`src/rtl/dds_ctrl_pkg.sv`:
```
// dds_ctrl_pkg: shared sweep-controller types and default widths.
package dds_ctrl_pkg;
    localparam int PHASE_W = 31;
    localparam int DWELL_W = 24;
    typedef enum logic [1:0] {IDLE, LOAD, DWELL, DONE} state_e;
    typedef enum logic {DIR_UP, DIR_DOWN} dir_e;
endpackage

```
`src/rtl/dds_sweep_next.sv`:
```
// dds_sweep_next: next sweep increment, clamped so it never passes the stop value.
module dds_sweep_next #(
    parameter int PHASE_W = dds_ctrl_pkg::PHASE_W
) (
    input  logic [PHASE_W-1:0] cur_i,
    input  logic [PHASE_W-1:0] step_i,
    input  logic [PHASE_W-1:0] stop_i,
    input  dds_ctrl_pkg::dir_e dir_i,
    output logic [PHASE_W-1:0] next_o,
    output logic               at_stop_o
);
    import dds_ctrl_pkg::*;
    logic [PHASE_W:0] sum, diff;
    logic clamp;
    always_comb begin
        sum       = {1'b0, cur_i} + {1'b0, step_i};
        diff      = {1'b0, cur_i} - {1'b0, step_i};
        // the extra MSB is the carry (up) or borrow (down), both of which clamp
        clamp     = (step_i == '0) || ((dir_i == DIR_UP) ? (sum[PHASE_W] || sum[PHASE_W-1:0] >= stop_i)
                                                       : (diff[PHASE_W] || diff[PHASE_W-1:0] <= stop_i));
        next_o    = clamp ? stop_i : ((dir_i == DIR_UP) ? sum[PHASE_W-1:0] : diff[PHASE_W-1:0]);
        at_stop_o = (cur_i == stop_i);
    end
endmodule

```
`src/rtl/dds_sweep_ctrl.sv`:
```
// dds_sweep_ctrl: steps the DDS increment from start to stop with a per-point dwell,
// single-shot or looping; all outputs registered.
module dds_sweep_ctrl #(
    parameter int PHASE_W = dds_ctrl_pkg::PHASE_W,
    parameter int DWELL_W = dds_ctrl_pkg::DWELL_W
) (
    input  logic               i_clk,
    input  logic               reset_n,
    input  logic               i_start,
    input  logic               i_abort,
    input  logic               i_loop,
    input  logic [PHASE_W-1:0] i_f_start,
    input  logic [PHASE_W-1:0] i_f_stop,
    input  logic [PHASE_W-1:0] i_f_step,
    input  logic [DWELL_W-1:0] i_dwell,
    output logic [PHASE_W-1:0] o_increment,
    output logic               o_update,
    output logic               o_ce,
    output logic               o_busy,
    output logic               o_done
);
    import dds_ctrl_pkg::*;
    state_e             state_q;
    dir_e               dir_q;
    logic [PHASE_W-1:0] start_q, stop_q, step_q, next_inc, inc_d;
    logic [DWELL_W-1:0] dwell_q, cnt_q, dwell_d;
    logic               loop_q, at_stop;

    dds_sweep_next #(.PHASE_W(PHASE_W)) u_next (
        .cur_i    (o_increment),
        .step_i   (step_q),
        .stop_i   (stop_q),
        .dir_i    (dir_q),
        .next_o   (next_inc),
        .at_stop_o(at_stop)
    );

    // counter holds the cycles remaining after the current one, so dwell 0 and 1 coincide
    always_comb begin
        dwell_d = (i_dwell == '0) ? '0 : i_dwell - 1'b1;
        inc_d   = at_stop ? start_q : next_inc;
    end

    always_ff @(posedge i_clk) begin
        if (!reset_n) begin
            state_q     <= IDLE;
            dir_q       <= DIR_UP;
            start_q     <= '0;
            stop_q      <= '0;
            step_q      <= '0;
            dwell_q     <= '0;
            cnt_q       <= '0;
            loop_q      <= 1'b0;
            o_increment <= '0;
            o_update    <= 1'b0;
            o_ce        <= 1'b0;
            o_busy      <= 1'b0;
            o_done      <= 1'b0;
        end else begin
            o_update <= 1'b0;
            o_done   <= 1'b0;
            case (state_q)
                IDLE: if (i_start && !i_abort) begin
                    start_q     <= i_f_start;
                    stop_q      <= i_f_stop;
                    step_q      <= i_f_step;
                    loop_q      <= i_loop;
                    dwell_q     <= dwell_d;
                    cnt_q       <= dwell_d;
                    dir_q       <= (i_f_stop >= i_f_start) ? DIR_UP : DIR_DOWN;
                    o_increment <= i_f_start;
                    o_update    <= 1'b1;
                    o_busy      <= 1'b1;
                    o_ce        <= 1'b1;
                    state_q     <= LOAD;
                end
                LOAD, DWELL: begin
                    if (i_abort) begin
                        o_busy  <= 1'b0;
                        state_q <= IDLE;
                    end else if (cnt_q != '0) begin
                        cnt_q   <= cnt_q - 1'b1;
                        state_q <= DWELL;
                    end else if (at_stop && !loop_q) begin
                        o_busy  <= 1'b0;
                        o_done  <= 1'b1;
                        state_q <= DONE;
                    end else begin
                        o_increment <= inc_d;
                        o_update    <= 1'b1;
                        cnt_q       <= dwell_q;
                        state_q     <= LOAD;
                    end
                end
                default: begin
                    o_busy  <= 1'b0;
                    state_q <= IDLE;
                end
            endcase
        end
    end
endmodule
```
`config.mk`:
```
export PLATFORM = ihp-sg13g2
export DESIGN_NAME = dds_sweep_ctrl
export DESIGN_NICKNAME = d
export VERILOG_FILES = /design/src/rtl/dds_ctrl_pkg.sv /design/src/rtl/dds_sweep_next.sv /design/src/rtl/dds_sweep_ctrl.sv
export SDC_FILE = /design/constraint.sdc
export NUM_CORES = 1
export LEC_CHECK = 0
export BUFFER_PORTS_ARGS = -buffer_cell sg13g2_buf_2
export CORE_ASPECT_RATIO = 1.75
export CORE_MARGIN = 22
export CORE_UTILIZATION = 30
export CTS_BUF_LIST = sg13g2_buf_8
export DETAILED_ROUTE_END_ITERATION = 12
export PLACE_DENSITY = 0.41
export SLEW_MARGIN = 40
export SYNTH_ARGS = -nofsm -noshare
export SYNTH_HDL_FRONTEND = slang
export SYNTH_SLANG_ARGS = --single-unit
```
`constraint.sdc`:
```
create_clock -name i_clk -period 9.3 [get_ports i_clk]
set_input_delay 0.93 -clock i_clk [delete_from_list [all_inputs] [get_ports i_clk]]
set_output_delay 0.93 -clock i_clk [all_outputs]
set_load 0.05 [all_outputs]
```
`ihp-sg13g2_excerpts/config.mk`:
```
# From ihp-sg13g2/config.mk (excerpt)
# The design's config.mk overrides what is set with ?=.
export DONT_USE_CELLS += \
sg13g2_lgcp_1 \
sg13g2_sighold \
sg13g2_slgcp_1 \
sg13g2_dfrbp_2
export IO_PLACER_V ?= Metal2
export IO_PLACER_H ?= Metal3
export MIN_ROUTING_LAYER    ?= Metal2
export MAX_ROUTING_LAYER    ?= Metal5
```
`ihp-sg13g2_excerpts/tech.lef`:
```
# From ihp-sg13g2/lef/sg13g2_tech.lef (excerpt)
LAYER Metal1
  TYPE ROUTING ;
  DIRECTION HORIZONTAL ;
  PITCH 0.42 ;
  WIDTH 0.16 ;
END Metal1
LAYER Metal2
  TYPE ROUTING ;
  DIRECTION VERTICAL ;
  PITCH 0.48 ;
  WIDTH 0.20 ;
END Metal2
LAYER Metal3
  TYPE ROUTING ;
  DIRECTION HORIZONTAL ;
  PITCH 0.42 ;
  WIDTH 0.20 ;
END Metal3
LAYER Metal4
  TYPE ROUTING ;
  DIRECTION VERTICAL ;
  PITCH 0.48 ;
  WIDTH 0.20 ;
END Metal4
LAYER Metal5
  TYPE ROUTING ;
  DIRECTION HORIZONTAL ;
  PITCH 0.42 ;
  WIDTH 0.20 ;
END Metal5
# From ihp-sg13g2/lef/sg13g2_stdcell.lef (excerpt)
SITE CoreSite
  CLASS CORE ;
  SIZE 0.48 BY 3.78 ;
END CoreSite
```
`ihp-sg13g2_excerpts/setRC.tcl`:
```
# From ihp-sg13g2/setRC.tcl (excerpt)
# kohm/um and pF/um, for estimates until the routed wires are extracted.
set_layer_rc -layer Metal2 -resistance 2.53519E-03 -capacitance 1.69121E-04
set_layer_rc -layer Metal3 -resistance 1.54329E-03 -capacitance 1.82832E-04
set_layer_rc -layer Metal4 -resistance 6.31424E-04 -capacitance 1.66454E-04
set_layer_rc -layer Metal5 -resistance 6.84051E-04 -capacitance 8.57431E-05
set_wire_rc -signal -resistance 2.07259E-03 -capacitance 1.73072E-04
set_wire_rc -clock -resistance 2.48603E-03 -capacitance 1.44812E-04
```
`ihp-sg13g2_excerpts/cells.lib`:
```
/* An excerpt, not the whole library; the values are those that the flow read. It holds, for a
   selection of cell families, the type with the most total area after synthesis of run 1. It also
   covers part of the worst setup path after layout of run 1. Some of that path's arcs have their
   delay table, with only the index points near the path's slews and loads. Of an arc's conditions,
   only those that set its delay on the path are kept. The other tables are samples, cut to their
   first index points. Other cells, attributes and tables are omitted. */
/* ihp-sg13g2/lib/sg13g2_stdcell_typ_1p20V_25C.lib */
library (sg13g2_stdcell_typ_1p20V_25C) {
  delay_model : table_lookup;
  capacitive_load_unit (1,pf);
  leakage_power_unit : "1pW";
  time_unit : "1ns";
  voltage_unit : "1V";
  nom_temperature : 25;
  nom_voltage : 1.2;
  operating_conditions (sg13g2_stdcell_typ_1p20V_25C) {
    process : 1;
    temperature : 25;
    voltage : 1.2;
  }
  lu_table_template (TIMING_DELAY_7x7ds1) {
    variable_1 : input_net_transition;
    variable_2 : total_output_net_capacitance;
  }
  power_lut_template (passive_POWER_7x1ds1) {
    variable_1 : input_transition_time;
  }
  cell (sg13g2_a21oi_1) {
    area : 9.072;
    cell_leakage_power : 114.477;
    pin (Y) {
      direction : "output";
      function : "!((A1*A2)+B1)";
      max_capacitance : 0.3;
    }
    pin (A1) {
      direction : "input";
      capacitance : 0.00301392;
    }
    pin (A2) {
      direction : "input";
      capacitance : 0.00304949;
    }
    pin (B1) {
      direction : "input";
      capacitance : 0.00287829;
    }
  }
  cell (sg13g2_a221oi_1) {
    area : 14.5152;
    pin (Y) {
      direction : "output";
      function : "!((A1*A2)+(B1*B2)+C1)";
      max_capacitance : 0.3;
      timing () {
        related_pin : "B1";
        timing_sense : negative_unate;
        timing_type : combinational;
        when : "(A1 * !A2 * B2 * !C1)";
        cell_rise (TIMING_DELAY_7x7ds1) {
          index_1 ("0.0966, 0.174, 0.3294");
          index_2 ("0.001, 0.0234");
          values ( \
            "0.122105, 0.32595", \
            "0.141586, 0.351917", \
            "0.169938, 0.40228" \
          );
        }
      }
    }
    pin (A1) {
      direction : "input";
      capacitance : 0.00296655;
    }
    pin (A2) {
      direction : "input";
      capacitance : 0.00300247;
    }
    pin (B1) {
      direction : "input";
      capacitance : 0.00292453;
    }
    pin (B2) {
      direction : "input";
      capacitance : 0.00302059;
    }
    pin (C1) {
      direction : "input";
      capacitance : 0.0028559;
    }
  }
  cell (sg13g2_buf_1) {
    area : 7.2576;
    pin (X) {
      direction : "output";
      function : "A";
      max_capacitance : 0.3;
      timing () {
        related_pin : "A";
        timing_sense : positive_unate;
        timing_type : combinational;
        cell_rise (TIMING_DELAY_7x7ds1) {
          index_1 ("0.0966, 0.174, 0.3294");
          index_2 ("0.001, 0.0234, 0.039, 0.0648, 0.108");
          values ( \
            "0.0829743, 0.149228, 0.192875, 0.26469, 0.385024", \
            "0.103788, 0.170779, 0.214343, 0.286279, 0.406452", \
            "0.132908, 0.202704, 0.246186, 0.317797, 0.437829" \
          );
        }
      }
    }
    pin (A) {
      direction : "input";
      capacitance : 0.00226339;
    }
  }
  cell (sg13g2_dfrbpq_1) {
    area : 48.9888;
    cell_leakage_power : 510.516;
    pin (Q) {
      direction : "output";
      function : "IQ";
      max_capacitance : 0.3;
      timing () {
        related_pin : "CLK";
        timing_sense : non_unate;
        timing_type : rising_edge;
        cell_rise (TIMING_DELAY_7x7ds1) {
          index_1 ("0.0186, 0.0966");
          index_2 ("0.0234, 0.039");
          values ( \
            "0.221556, 0.264872", \
            "0.259702, 0.303134" \
          );
        }
      }
    }
    pin (CLK) {
      direction : "input";
      capacitance : 0.00276968;
      internal_power () {
        rise_power (passive_POWER_7x1ds1) {
          index_1 ("0.0186, 0.0966");
          values ( \
            "0.0110468, 0.0106605" \
          );
        }
      }
    }
    pin (D) {
      direction : "input";
      capacitance : 0.00141962;
    }
    pin (RESET_B) {
      direction : "input";
      capacitance : 0.00508666;
    }
    ff (IQ,IQN) {
      clear : "RESET_B'";
      clocked_on : "CLK";
      next_state : "D";
    }
  }
  cell (sg13g2_mux2_1) {
    area : 18.144;
    pin (X) {
      direction : "output";
      function : "(!S*A0)+(S*A1)";
      max_capacitance : 0.3;
      timing () {
        related_pin : "S";
        timing_sense : negative_unate;
        timing_type : combinational;
        when : "(A0 * !A1)";
        cell_rise (TIMING_DELAY_7x7ds1) {
          index_1 ("0.0186, 0.0966, 0.174");
          index_2 ("0.001, 0.0234, 0.039");
          values ( \
            "0.115562, 0.184804, 0.228487", \
            "0.148863, 0.218209, 0.261906", \
            "0.169573, 0.238893, 0.282511" \
          );
        }
      }
    }
    pin (A0) {
      direction : "input";
      capacitance : 0.00278055;
    }
    pin (A1) {
      direction : "input";
      capacitance : 0.00288461;
    }
    pin (S) {
      direction : "input";
      capacitance : 0.00505031;
    }
  }
  cell (sg13g2_nand2_1) {
    area : 7.2576;
    cell_leakage_power : 81.2456;
    pin (Y) {
      direction : "output";
      function : "!(A*B)";
      max_capacitance : 0.3;
    }
    pin (A) {
      direction : "input";
      capacitance : 0.00288593;
    }
    pin (B) {
      direction : "input";
      capacitance : 0.00297812;
    }
  }
  cell (sg13g2_nand4_1) {
    area : 10.8864;
    pin (Y) {
      direction : "output";
      function : "!(A*B*C*D)";
      max_capacitance : 0.3;
      timing () {
        related_pin : "D";
        timing_sense : negative_unate;
        timing_type : combinational;
        cell_fall (TIMING_DELAY_7x7ds1) {
          index_1 ("0.0966, 0.174");
          index_2 ("0.0234, 0.039");
          values ( \
            "0.289985, 0.412895", \
            "0.313436, 0.436884" \
          );
        }
      }
    }
    pin (A) {
      direction : "input";
      capacitance : 0.00287103;
    }
    pin (B) {
      direction : "input";
      capacitance : 0.00301034;
    }
    pin (C) {
      direction : "input";
      capacitance : 0.00302907;
    }
    pin (D) {
      direction : "input";
      capacitance : 0.00299934;
    }
  }
  cell (sg13g2_nor2b_1) {
    area : 9.072;
    pin (Y) {
      direction : "output";
      function : "!(A+!B_N)";
      max_capacitance : 0.3;
      timing () {
        related_pin : "B_N";
        timing_sense : positive_unate;
        timing_type : combinational;
        cell_fall (TIMING_DELAY_7x7ds1) {
          index_1 ("0.174, 0.3294, 0.6408, 1.263");
          index_2 ("0.001, 0.0234");
          values ( \
            "0.113054, 0.169206", \
            "0.141796, 0.200574", \
            "0.180153, 0.243676", \
            "0.227179, 0.300972" \
          );
        }
      }
    }
    pin (A) {
      direction : "input";
      capacitance : 0.00292348;
    }
    pin (B_N) {
      direction : "input";
      capacitance : 0.00226593;
    }
  }
  cell (sg13g2_xor2_1) {
    area : 14.5152;
    pin (X) {
      direction : "output";
      function : "(A^B)";
      max_capacitance : 0.3;
      timing () {
        related_pin : "B";
        timing_sense : positive_unate;
        timing_type : combinational;
        when : "!A";
        cell_rise (TIMING_DELAY_7x7ds1) {
          index_1 ("0.0966, 0.174, 0.3294");
          index_2 ("0.039, 0.0648");
          values ( \
            "0.326459, 0.474968", \
            "0.347816, 0.496313", \
            "0.379787, 0.528071" \
          );
        }
      }
    }
    pin (A) {
      direction : "input";
      capacitance : 0.00574527;
    }
    pin (B) {
      direction : "input";
      capacitance : 0.00513561;
    }
  }
}
```
## Use of the excerpt's cells after synthesis of run 1

Cells by type:

| library cell | count | total area (µm²) |
|---|---|---|
| dfrbpq_1 | 180 | 8,818.0 |
| nand2_1 | 373 | 2,707.1 |
| a21oi_1 | 277 | 2,512.9 |
| buf_1 | 188 | 1,364.4 |
| a221oi_1 | 75 | 1,088.6 |
| xor2_1 | 62 | 899.9 |
| nor2b_1 | 68 | 616.9 |
| mux2_1 | 27 | 489.9 |
| nand4_1 | 32 | 348.4 |
| types not in the excerpt (29) | 1,295 | 12,882.3 |
| all cells | 2,577 | 31,728.5 |

## Cell delays on the worst setup path of the routed design of run 1

Loads are pin plus wire capacitance. Wire resistance can move a delay away from a plain table lookup.

| start of the path | value |
|---|---|
| path type | register to register |
| clock arrival at the launching flip-flop | 0.3267 ns |

Arcs:

| library cell | pins | edges | wire delay to the input (ns) | input transition (ns) | fanout | output load (pF) | arc delay (ns) | output arrival (ns) |
|---|---|---|---|---|---|---|---|---|
| dfrbpq_1 | CLK->Q | rise->rise | 0.0000 | 0.0310 | 4 | 0.0268 | 0.2368 | 0.5635 |
| buf_1 | A->X | rise->rise | 0.0006 | 0.1147 | 6 | 0.0266 | 0.1630 | 0.7271 |
| buf_1 | A->X | rise->rise | 0.0003 | 0.1149 | 5 | 0.0250 | 0.1587 | 0.8861 |
| xor2_1 | B->X | rise->rise | 0.0003 | 0.1084 | 5 | 0.0394 | 0.3318 | 1.2182 |
| nor3_2 | A->Y | rise->fall | 0.0008 | 0.3477 | 4 | 0.0203 | 0.1532 | 1.3722 |
| a221oi_1 | A1->Y | fall->rise | 0.0004 | 0.1029 | 1 | 0.0039 | 0.1630 | 1.5355 |
| a21o_1 | B1->X | rise->rise | 0.0000 | 0.1246 | 3 | 0.0247 | 0.1668 | 1.7023 |
| nand4_1 | D->Y | rise->fall | 0.0005 | 0.1095 | 2 | 0.0255 | 0.3103 | 2.0131 |
| nor2b_1 | B_N->Y | fall->fall | 0.0008 | 0.3428 | 2 | 0.0143 | 0.1784 | 2.1923 |
| mux2_1 | S->X | fall->rise | 0.0002 | 0.0643 | 2 | 0.0076 | 0.1555 | 2.3480 |
| nand3_1 | A->Y | rise->fall | 0.0000 | 0.0481 | 2 | 0.0283 | 0.2230 | 2.5710 |
| nor3_1 | A->Y | fall->rise | 0.0006 | 0.2508 | 1 | 0.0040 | 0.1570 | 2.7286 |
| (+2 left out) | n/a | n/a | n/a | n/a | n/a | n/a | n/a | n/a |
| nor3_1 | B->Y | rise->fall | 0.0005 | 0.2890 | 1 | 0.0033 | 0.0984 | 3.3681 |
| or4_1 | B->X | fall->fall | 0.0000 | 0.0688 | 4 | 0.0197 | 0.2708 | 3.6389 |
| a221oi_1 | B1->Y | fall->rise | 0.0003 | 0.0989 | 2 | 0.0098 | 0.2026 | 3.8418 |
| a22oi_1 | A1->Y | rise->fall | 0.0001 | 0.1852 | 1 | 0.0066 | 0.1300 | 3.9719 |
| nor3_2 | A->Y | fall->rise | 0.0000 | 0.0936 | 5 | 0.0314 | 0.2312 | 4.2032 |
| buf_1 | A->X | rise->rise | 0.0004 | 0.2284 | 6 | 0.0240 | 0.1836 | 4.3872 |
| buf_1 | A->X | rise->rise | 0.0003 | 0.1053 | 5 | 0.0259 | 0.1585 | 4.5459 |
| buf_1 | A->X | rise->rise | 0.0004 | 0.1120 | 7 | 0.0510 | 0.2294 | 4.7757 |
| buf_1 | A->X | rise->rise | 0.0023 | 0.2123 | 8 | 0.0376 | 0.2178 | 4.9959 |
| mux2_1 | S->X | rise->fall | 0.0008 | 0.1591 | 1 | 0.0038 | 0.1975 | 5.1941 |
| nand2_1 | A->Y | fall->rise | 0.0000 | 0.0396 | 1 | 0.0053 | 0.0417 | 5.2358 |
| a21oi_1 | A2->Y | rise->fall | 0.0000 | 0.0637 | 1 | 0.0027 | 0.0677 | 5.3036 |

| end of the path | value |
|---|---|
| data arrival time | 5.3036 ns |
| data required time | 9.4928 ns |
| path slack | 4.1892 ns |

==> results_dict.tcl, run 1 <==
set metrics [dict create \
    vias_per_cell 6.37 \
    cp_top_family "simple AND/OR/NAND/NOR gates" \
    syn2layout_area_growth_pct 7.48 \
    ff2ff_setup_slack_ns 4.19 \
    min_path_type "reg2reg" \
    yosysSeqAreaShare 0.278 \
    arrival_ns 5.30 \
    drive_above_1_share 0.0870 \
    min_period_over_period 0.550 \
    skew_ns 0.0110 \
    p_switching_mw 0.736 \
    whs_ns 0.296 \
    dr_wl_metal4_um 5170 \
    outcome "finished with violations" \
    hold_viol 0 \
    dp.cells 2790 \
    clock_sinks 180 \
    finalPower_mw 2.48 \
    critPathMostFrequentCell "buf_1" \
    grt_pass1_wl_um 138000 \
    ioPinCount 157 \
    grt_setup_unrepaired "no" \
    cts_setup_buffers 0 \
    synthFlopType "dfrbpq_1" \
    fin_crit_ns 5.11 \
    routed_wirelength_um 95300 \
    die_area_um2 137000 \
    postCtsHoldBufs 0 \
    grt_pass1_vias 17825 \
    antenna_left 0 \
    antenna_found_initial 0 \
    grt_use_total 0.0899 \
    clk_latency_ns 0.33 \
    vias 18151 \
    drc 0 \
    die_h_um 474 \
    crit_type "reg2reg" \
    avgSynthCellArea_um2 12.3 \
    drv_fanout 1 \
    initial_utilization 0.302 \
    p_sw_frac 0.296 \
    io_buffers 156 \
    report.final.slew_viol_count 0 \
    cts_buffers 49 \
    nets 2963 \
    max_stage_delay_ns 0.33 \
    worst_pin_slew_ns 0.782 \
    power_frac_seq 0.457 \
    yosysWarnings 1 \
    maxCapViolations 0 \
    wl_metal2_um 51500 \
    wl_metal3_um 38700 \
    ir_drop_v 0.00243 \
    path_buf_inv 6 \
    cts_resized 0 \
    slew_headroom 0.688 \
    cpMaxStageDelayCell "xor2_1" \
    ys_ff_latch 180 \
    diodes 0 \
    finalSetupViolations 0 \
    internal_power_mw 1.74 \
    required_ns 9.49 \
    gp_congestion 0.525 \
    worst_setup_path_start_kind "flip-flop" \
    post_drt_wl_per_cell_um 33.4 \
    power_density_nw_per_um2 72.8 \
    worst-path-max-fanout 8 \
    p_comb_frac 0.279 \
    cp_num_cells 25 \
    r2r_cells 25 \
    drt_iter0_markers 981 \
    clockBufferDepth 3 \
    hold_depth 2 \
    grt-ovfl-total 0 \
    dr.pass1.iters 4 \
    nWellTaps 0 \
    hpwl_um 80000 \
    clk_pin_slew_ns 0.03 \
    tns_ns 0 \
    clock-root-buffer "buf_8" \
    cts_tree "built" \
    cts_max_level 5 \
    synth_cell_types 38 \
    die_w_um 290 \
    grt_max_degree 17 \
    syn_inst 2577 \
    clockPowerShare 0.264 \
    instances_no_fill 2851 \
    violations "max-fanout violations" \
    syn_area_um2 31700 \
    core.rowCount 113 \
    core_um2 105000 \
    p_leak_nw 4490 \
    end_kind "flip-flop" \
    fmax_mhz 196 \
]
[per-stage QoR]
stage	utilization	setup slack, ns	cell area (um2)
2_1_floorplan	-	5.74	33000
3_3_place_gp	0.313	4.28	32900
3_5_place_dp	0.313	4.20	32900
4_1_cts	0.325	4.19	34100
5_1_grt	0.325	3.72	34100
6_report	0.325	4.19	34100
[kinds of logic after synthesis]
group	synth area share
other	0.000229
AND/OR/NAND/NOR	0.310
flip-flops	0.278
AO/OA/AOI/OAI	0.210
multiplexers	0.0154
buffers and inverters	0.108
XOR/XNOR	0.0782
[Yosys cell counts (32+ instances only)]
library cell,count,share of area
nand4_1,32,0.011
xor2_1,62,0.028
buf_2,55,0.016
dfrbpq_1,180,0.28
inv_1,108,0.019
buf_1,188,0.043
a221oi_1,75,0.034
and2_1,65,0.019
nor3_1,81,0.023
o21ai_1,215,0.061
nand3_1,53,0.015
a22oi_1,46,0.016
a21oi_1,277,0.079
nor2_1,209,0.048
nand2b_1,89,0.025
xnor2_1,109,0.050
nand2_1,373,0.085
buf_4,39,0.018
nor2b_1,68,0.019
a21o_1,41,0.016
[worst paths after layout]
kind,start,end
setup / recovery,step_q[12]$_SDFFE_PN0P_,o_increment[1]$_SDFFE_PN0P_
hold reg to reg,start_q[8]$_SDFFE_PN0P_,start_q[8]$_SDFFE_PN0P_
hold / removal,start_q[8]$_SDFFE_PN0P_,start_q[8]$_SDFFE_PN0P_
setup reg to reg,step_q[12]$_SDFFE_PN0P_,o_increment[1]$_SDFFE_PN0P_
[worst register-to-register path, delay by kind of cell (launching register included)]
kind | cells | stage delay [ns]
AO/OA/AOI/OAI | 6 | 1.05
XOR/XNOR | 1 | 0.33
buffers and inverters | 6 | 1.11
flip-flops | 1 | 0.24
multiplexers | 2 | 0.36
AND/OR/NAND/NOR | 10 | 1.88
[power groups by stage]
stage               registers, mW  logic (mW)  clock network, mW
CTS                          1.14       0.696              0.670
floorplan                    1.14       0.531                  0
finish                       1.14       0.693              0.655
detailed placement           1.15       0.692                  0
global placement             1.15       0.692                  0
global route                 1.14       0.770              0.704
[per-layer routing]
metal	share of wire	track usage	vias to the layer above
Metal1	-	-	9168
Metal2	0.54	0.236	8482
Metal3	0.41	0.129	501
Metal4	0.054	0.00742	0
Metal5	0	0	-
[cell type report]
cell class | count | area, um2
timing repair buffer | 334 | 2710
inverter | 108 | 588
tie | 180 | 1310
clock inverter | 12 | 65.3
multi-input combinational | 1988 | 19500
fill | 7368 | 70900
sequential | 180 | 8820
clock buffer | 49 | 1160
[registers in the layout, indices dropped and copies added (netlist names)]
name / cells
state_q: 2
o_increment: 31
stop_q: 31
loop_q: 1
step_q: 31
cnt_q: 24
o_busy: 1
o_done: 1
dir_q: 1
dwell_q: 24
start_q: 31
o_update: 1
o_ce: 1
[cells in the final DEF, fill, tap and decap left out, types with 3 or more instances in the layout]
| master | synthesis | final |
|---|---|---|
| mux2_1 | 27 | 27 |
| nor4_2 | 12 | 12 |
| nor2_2 | 3 | 3 |
| buf_8 | 18 | 49 |
| and3_1 | 15 | 15 |
| o21ai_1 | 215 | 215 |
| a221oi_1 | 75 | 75 |
| nand2b_1 | 89 | 89 |
| nor2_1 | 209 | 209 |
| nor3_1 | 81 | 81 |
| nand2b_2 | 5 | 5 |
| or3_1 | 16 | 16 |
| and4_1 | 9 | 9 |
| a21o_1 | 41 | 41 |
| nand2_1 | 373 | 373 |
| nor2b_1 | 68 | 68 |
| inv_1 | 108 | 120 |
| and2_1 | 65 | 65 |
| or2_1 | 30 | 30 |
| a21oi_2 | 6 | 6 |
| a22oi_1 | 46 | 46 |
| nand3_1 | 53 | 53 |
| dfrbpq_1 | 180 | 180 |
| nor3_2 | 8 | 8 |
| buf_1 | 188 | 178 |
| buf_2 | 55 | 156 |
| nand3b_1 | 20 | 20 |
| nor2b_2 | 6 | 6 |
| or4_1 | 3 | 3 |
| nand4_1 | 32 | 32 |
| xnor2_1 | 109 | 109 |
| nor4_1 | 30 | 30 |
| tiehi | 1 | 180 |
| a21oi_1 | 277 | 277 |
| xor2_1 | 62 | 62 |
(Power assumes the default switching activity.)
==> run 2: changes to the inputs <==
Clock period 9.3 ns to 4.9 ns, I/O delays scaled along.
==> run 2 against run 1 <==
The run still ends with max-fanout violations unresolved. Via count rose by 1.2%. Combinational power rose by 95%. Cell count rose by 1.5%. Critical path depth did not move. Clock power rose by 92%. Clock-buffer cell count did not move. Largest power group unchanged.
==> results_dict.tcl, run 2 (synthesized netlist as in run 1, its figures left out) <==
set metrics [dict create \
    wl_metal2_um 52200 \
    seqCellArea_um2 8820 \
    cts_buffers 49 \
    end_kind "flip-flop" \
    drt_iter0_markers 1135 \
    cts_resized 0 \
    cts_max_level 5 \
    violations "max-fanout violations" \
    tns_ns 0 \
    report.final.slew_viol_count 0 \
    dr_wl_metal4_um 4650 \
    skew_ns 0.0117 \
    nets 3006 \
    worst_slack_ns 0.378 \
    clk_latency_ns 0.34 \
    cpMaxStageDelayCell "nand3_1" \
    diodes 0 \
    place_ws_ns 0.176 \
    min_period_over_period 0.923 \
    wl_metal3_um 39100 \
    worst_setup_path_start_kind "flip-flop" \
    crit_type "reg2reg" \
    ioPinCount 157 \
    power_density_nw_per_um2 138 \
    grt_use_total 0.0906 \
    slew_headroom 0.731 \
    required_ns 5.10 \
    grt_pass1_wl_um 138000 \
    fillers 7327 \
    die_area_um2 137000 \
    mostFrequentLayoutCell "nand2_1" \
    gp_congestion 0.523 \
    die_h_um 474 \
    multi_input_area_um2 19500 \
    post_drt_wl_per_cell_um 33.1 \
    initial_utilization 0.302 \
    arrival_ns 4.72 \
    nWellTaps 0 \
    clock_sinks 180 \
    grt_max_degree 17 \
    maxCapViolations 0 \
    clock-root-buffer "buf_8" \
    clockBufferDepth 3 \
    critPathMostFrequentCell "buf_1" \
    core_um2 105000 \
    worst-path-max-fanout 8 \
    die_w_um 290 \
    worst_pin_slew_ns 0.675 \
    whs_ns 0.294 \
    ir_drop_v 0.00217 \
    vias 18360 \
    fin_crit_ns 4.52 \
    p_leak_nw 4470 \
    grt_setup_unrepaired "no" \
    min_path_type "reg2reg" \
    io_buffers 156 \
    drc 0 \
    routed_wirelength_um 95900 \
    finalSetupViolations 0 \
    dr.pass1.iters 4 \
    antenna_left 0 \
    drive_above_1_share 0.0885 \
    syn2layout_area_growth_pct 8.61 \
    grt_pass1_vias 18071 \
    hpwl_um 80500 \
    clk_pin_slew_ns 0.03 \
    max_stage_delay_ns 0.31 \
    fmax_mhz 221 \
    hold_viol 0 \
    outcome "finished with violations" \
    cts_tree "built" \
    antenna_found_initial 0 \
    drv_fanout 1 \
    vias_per_cell 6.34 \
    core.rowCount 113 \
    grt-ovfl-total 0 \
    layout_common_cells "nand2_1 (373), a21oi_1 (277), o21ai_1 (215), buf_1 (213), nor2_1 (209)" \
]
==> run 2: cell count changes in the layout (fill, tap and decap cells not counted), sizes merged <==
cell / before / now
buf: 383 / 426
==> run 2: final cells by class <==
type	instances	share of cell area
Sequential cell	180	0.256
Inverter	108	0.0171
Tie cell	180	0.0379
Timing Repair Buffer	377	0.0889
Clock buffer	49	0.0335
Clock inverter	12	0.00190
Multi-Input combinational cell	1988	0.565
==> run 2: worst max-delay path, delay by kind of cell, from the launching register on <==
kind / cells / cell delay [ns]
buffers and inverters: 6 / 0.95
AND/OR/NAND/NOR: 9 / 1.43
AO/OA/AOI/OAI: 9 / 1.51
multiplexers: 1 / 0.21
flip-flops: 1 / 0.28
==> run 2: path summary, 6_finish.rpt <==
check / from / endpoint / slack (ns) / cells after the start
setup reg to reg: o_increment[1]$_SDFFE_PN0P_ / o_increment[0]$_SDFFE_PN0P_ / 0.38 / 25
hold / removal: dwell_q[12]$_SDFFE_PN0P_ / dwell_q[12]$_SDFFE_PN0P_ / 0.29 / 2
hold reg to reg: dwell_q[12]$_SDFFE_PN0P_ / dwell_q[12]$_SDFFE_PN0P_ / 0.29 / 2
setup / recovery: o_increment[1]$_SDFFE_PN0P_ / o_increment[0]$_SDFFE_PN0P_ / 0.38 / 25
==> run 2: power by group <==
| group | internal [mW] | total, mW | switching, mW |
|---|---|---|---|
| clock network | 0.742 | 1.26 | 0.515 |
| logic | 0.505 | 1.35 | 0.843 |
| registers | 2.09 | 2.16 | 0.0699 |
| total | 3.33 | 4.77 | 1.43 |
==> run 2: layer usage <==
layer,global-route usage,up-vias,part of all wire
Metal1,-,9266,-
Metal2,0.238,8584,0.54
Metal3,0.130,506,0.41
Metal4,0.00714,4,0.049
Metal5,0,-,0.000031
==> run 2: metrics by stage <==
stage               cell area (um2)  power, mW  std cells  utilization
detailed placement            33100       3.49       2823        0.316
global placement              33100       3.49       2823        0.316
finish                        34500       4.77       2894        0.328
floorplan                     33000       3.16       2756            -
global route                  34500       5.01       2894        0.328
CTS                           34400       4.77       2884        0.327
==> run 2: timing repair <==
| item | CTS | global route |
|---|---|---|
| setup buffers | 0 | 10 |
| hold buffers | 0 | 0 |
| setup endpoints to repair | 0 | 30 |
==> run 3: changes to the inputs <==
Settings changed: CORE_UTILIZATION 30 to 63, PLACE_DENSITY 0.41 to 0.8.
==> run 3 against run 2 <==
The run still ends with max-fanout violations unresolved. Clock power is 4% lower. Sequential cell count stayed put. Clock skew is 0.0032 ns higher. Via count is 4.3% higher. Register-to-register slack better by 0.05 ns. Sequential share of layout area is 0.13 points higher. Design area is 0.50% lower. Critical path type unchanged. Highest routed layer unchanged.
==> results_dict.tcl, run 3 (synthesized netlist as in run 1, its figures left out) <==
set metrics [dict create \
    clock_sinks 180 \
    wl_metal3_um 30800 \
    antenna_found_initial 0 \
    routed_wirelength_um 79300 \
    syn2layout_area_growth_pct 8.07 \
    clk_latency_ns 0.32 \
    dr_wl_metal4_um 8830 \
    io_buffers 156 \
    layout_common_cells "nand2_1 (373), a21oi_1 (277), o21ai_1 (215), nor2_1 (209), buf_1 (195)" \
    grt_pass1_vias 17570 \
    ioPinCount 157 \
    dr.pass1.iters 6 \
    ff2ff_setup_slack_ns 0.43 \
    instances_no_fill 2875 \
    slew_headroom 0.767 \
    clockBufferDepth 3 \
    drt_iter0_markers 1633 \
    violations "max-fanout violations" \
    min_path_type "reg2reg" \
    grt_pass1_wl_um 121000 \
    clock-root-buffer "buf_8" \
    die_w_um 214 \
    worst_pin_slew_ns 0.584 \
    die_h_um 341 \
    outcome "finished with violations" \
    grt_max_degree 17 \
    core.rowCount 78 \
    nWellTaps 0 \
    vias_per_cell 6.66 \
    fmax_mhz 224 \
    maxCapViolations 0 \
    hold_depth 2 \
    mostFrequentLayoutCell "nand2_1" \
    drv_fanout 1 \
    gp_congestion 0.589 \
    antenna_left 0 \
    end_kind "flip-flop" \
    worst_slack_ns 0.431 \
    min_period_over_period 0.912 \
    cts_tree "built" \
    arrival_ns 4.65 \
    place_ws_ns 0.295 \
    finalSetupViolations 0 \
    core_um2 50000 \
    skew_ns 0.0150 \
    grt_use_total 0.143 \
    cts_max_level 5 \
    worst-path-max-fanout 8 \
    r2r_cells 22 \
    crit_type "reg2reg" \
    clk_pin_slew_ns 0.03 \
    diodes 0 \
    fin_crit_ns 4.47 \
    wl_metal2_um 39600 \
    finalPower_mw 4.66 \
    worst_setup_path_start_kind "flip-flop" \
    dp.cells 2800 \
    power_density_nw_per_um2 136 \
    hpwl_um 65800 \
    drc 0 \
    fillers 2673 \
    tns_ns 0 \
    vias 19151 \
    cts_buffers 49 \
    nets 2987 \
    post_drt_wl_per_cell_um 27.6 \
    required_ns 5.08 \
    ir_drop_v 0.00532 \
    grt_setup_unrepaired "no" \
    hold_viol 0 \
    report.final.slew_viol_count 0 \
    drive_above_1_share 0.0887 \
    initial_utilization 0.635 \
    p_leak_nw 1120 \
    grt-ovfl-total 0 \
    die_area_um2 72800 \
]
## run 3: cell count changes in the layout (fill, tap and decap cells not counted), sizes merged
cell / change
buf: -19
## run 3: layout make-up
cell class | instances | area, um2 | area share
Multi-Input combinational cell | 1988 | 19500 | 0.568
Clock buffer | 49 | 1160 | 0.0337
Timing Repair Buffer | 358 | 2890 | 0.0844
Tie cell | 180 | 1310 | 0.0381
Sequential cell | 180 | 8820 | 0.257
Inverter | 108 | 588 | 0.0171
Clock inverter | 12 | 65.3 | 0.00190
## run 3: final timing paths
check	endpoint	from
worst max-delay path	o_increment[25]$_SDFFE_PN0P_	step_q[0]$_SDFFE_PN0P_
worst min-delay path	start_q[1]$_SDFFE_PN0P_	start_q[1]$_SDFFE_PN0P_
worst max register to register	o_increment[25]$_SDFFE_PN0P_	step_q[0]$_SDFFE_PN0P_
worst min register to register	start_q[1]$_SDFFE_PN0P_	start_q[1]$_SDFFE_PN0P_
## run 3: per-layer routing
layer	share of wire	GRT usage
Metal2	0.50	0.383
Metal3	0.39	0.194
Metal5	0.0014	0
Metal4	0.11	0.0189
## run 3: worst max-delay path: stages (launching register included)
cell	delay, ns
dfrbpq_1	0.22
buf_1	0.13
nor2b_1	0.14
a21o_1	0.20
a221oi_1	0.30
o21ai_1	0.12
buf_2	0.12
and3_2	0.13
or4_1	0.24
o21ai_1	0.23
xnor2_1	0.21
a22oi_1	0.16
nand4_1	0.18
a221oi_1	0.20
nor3_1	0.09
or4_1	0.26
a221oi_1	0.23
a22oi_1	0.14
nor3_2	0.34
buf_2	0.22
buf_1	0.17
a21oi_1	0.12
a221oi_1	0.17
## run 3: where the power goes
group / total, mW / switching (mW) / internal [mW]
Combinational: 1.29 / 0.806 / 0.487
Clock: 1.21 / 0.472 / 0.740
Sequential: 2.16 / 0.0656 / 2.09
## run 3: per-stage QoR
| step | utilization | instance area [um2] | hold slack, ns |
|---|---|---|---|
| 5_1_grt | 0.686 | 34300 | 0.278 |
| 3_5_place_dp | 0.660 | 33000 | 0.292 |
| 2_1_floorplan | - | 33000 | 0.274 |
| 6_report | 0.686 | 34300 | 0.300 |
| 3_3_place_gp | 0.660 | 33000 | 0.286 |
| 4_1_cts | 0.684 | 34200 | 0.290 |
## run 3: timing repair
action | in CTS | in global routing
hold buffers | 0 | 0
resized for setup | 0 | 0
setup buffers | 0 | 14
endpoints found under the setup margin | 0 | 21
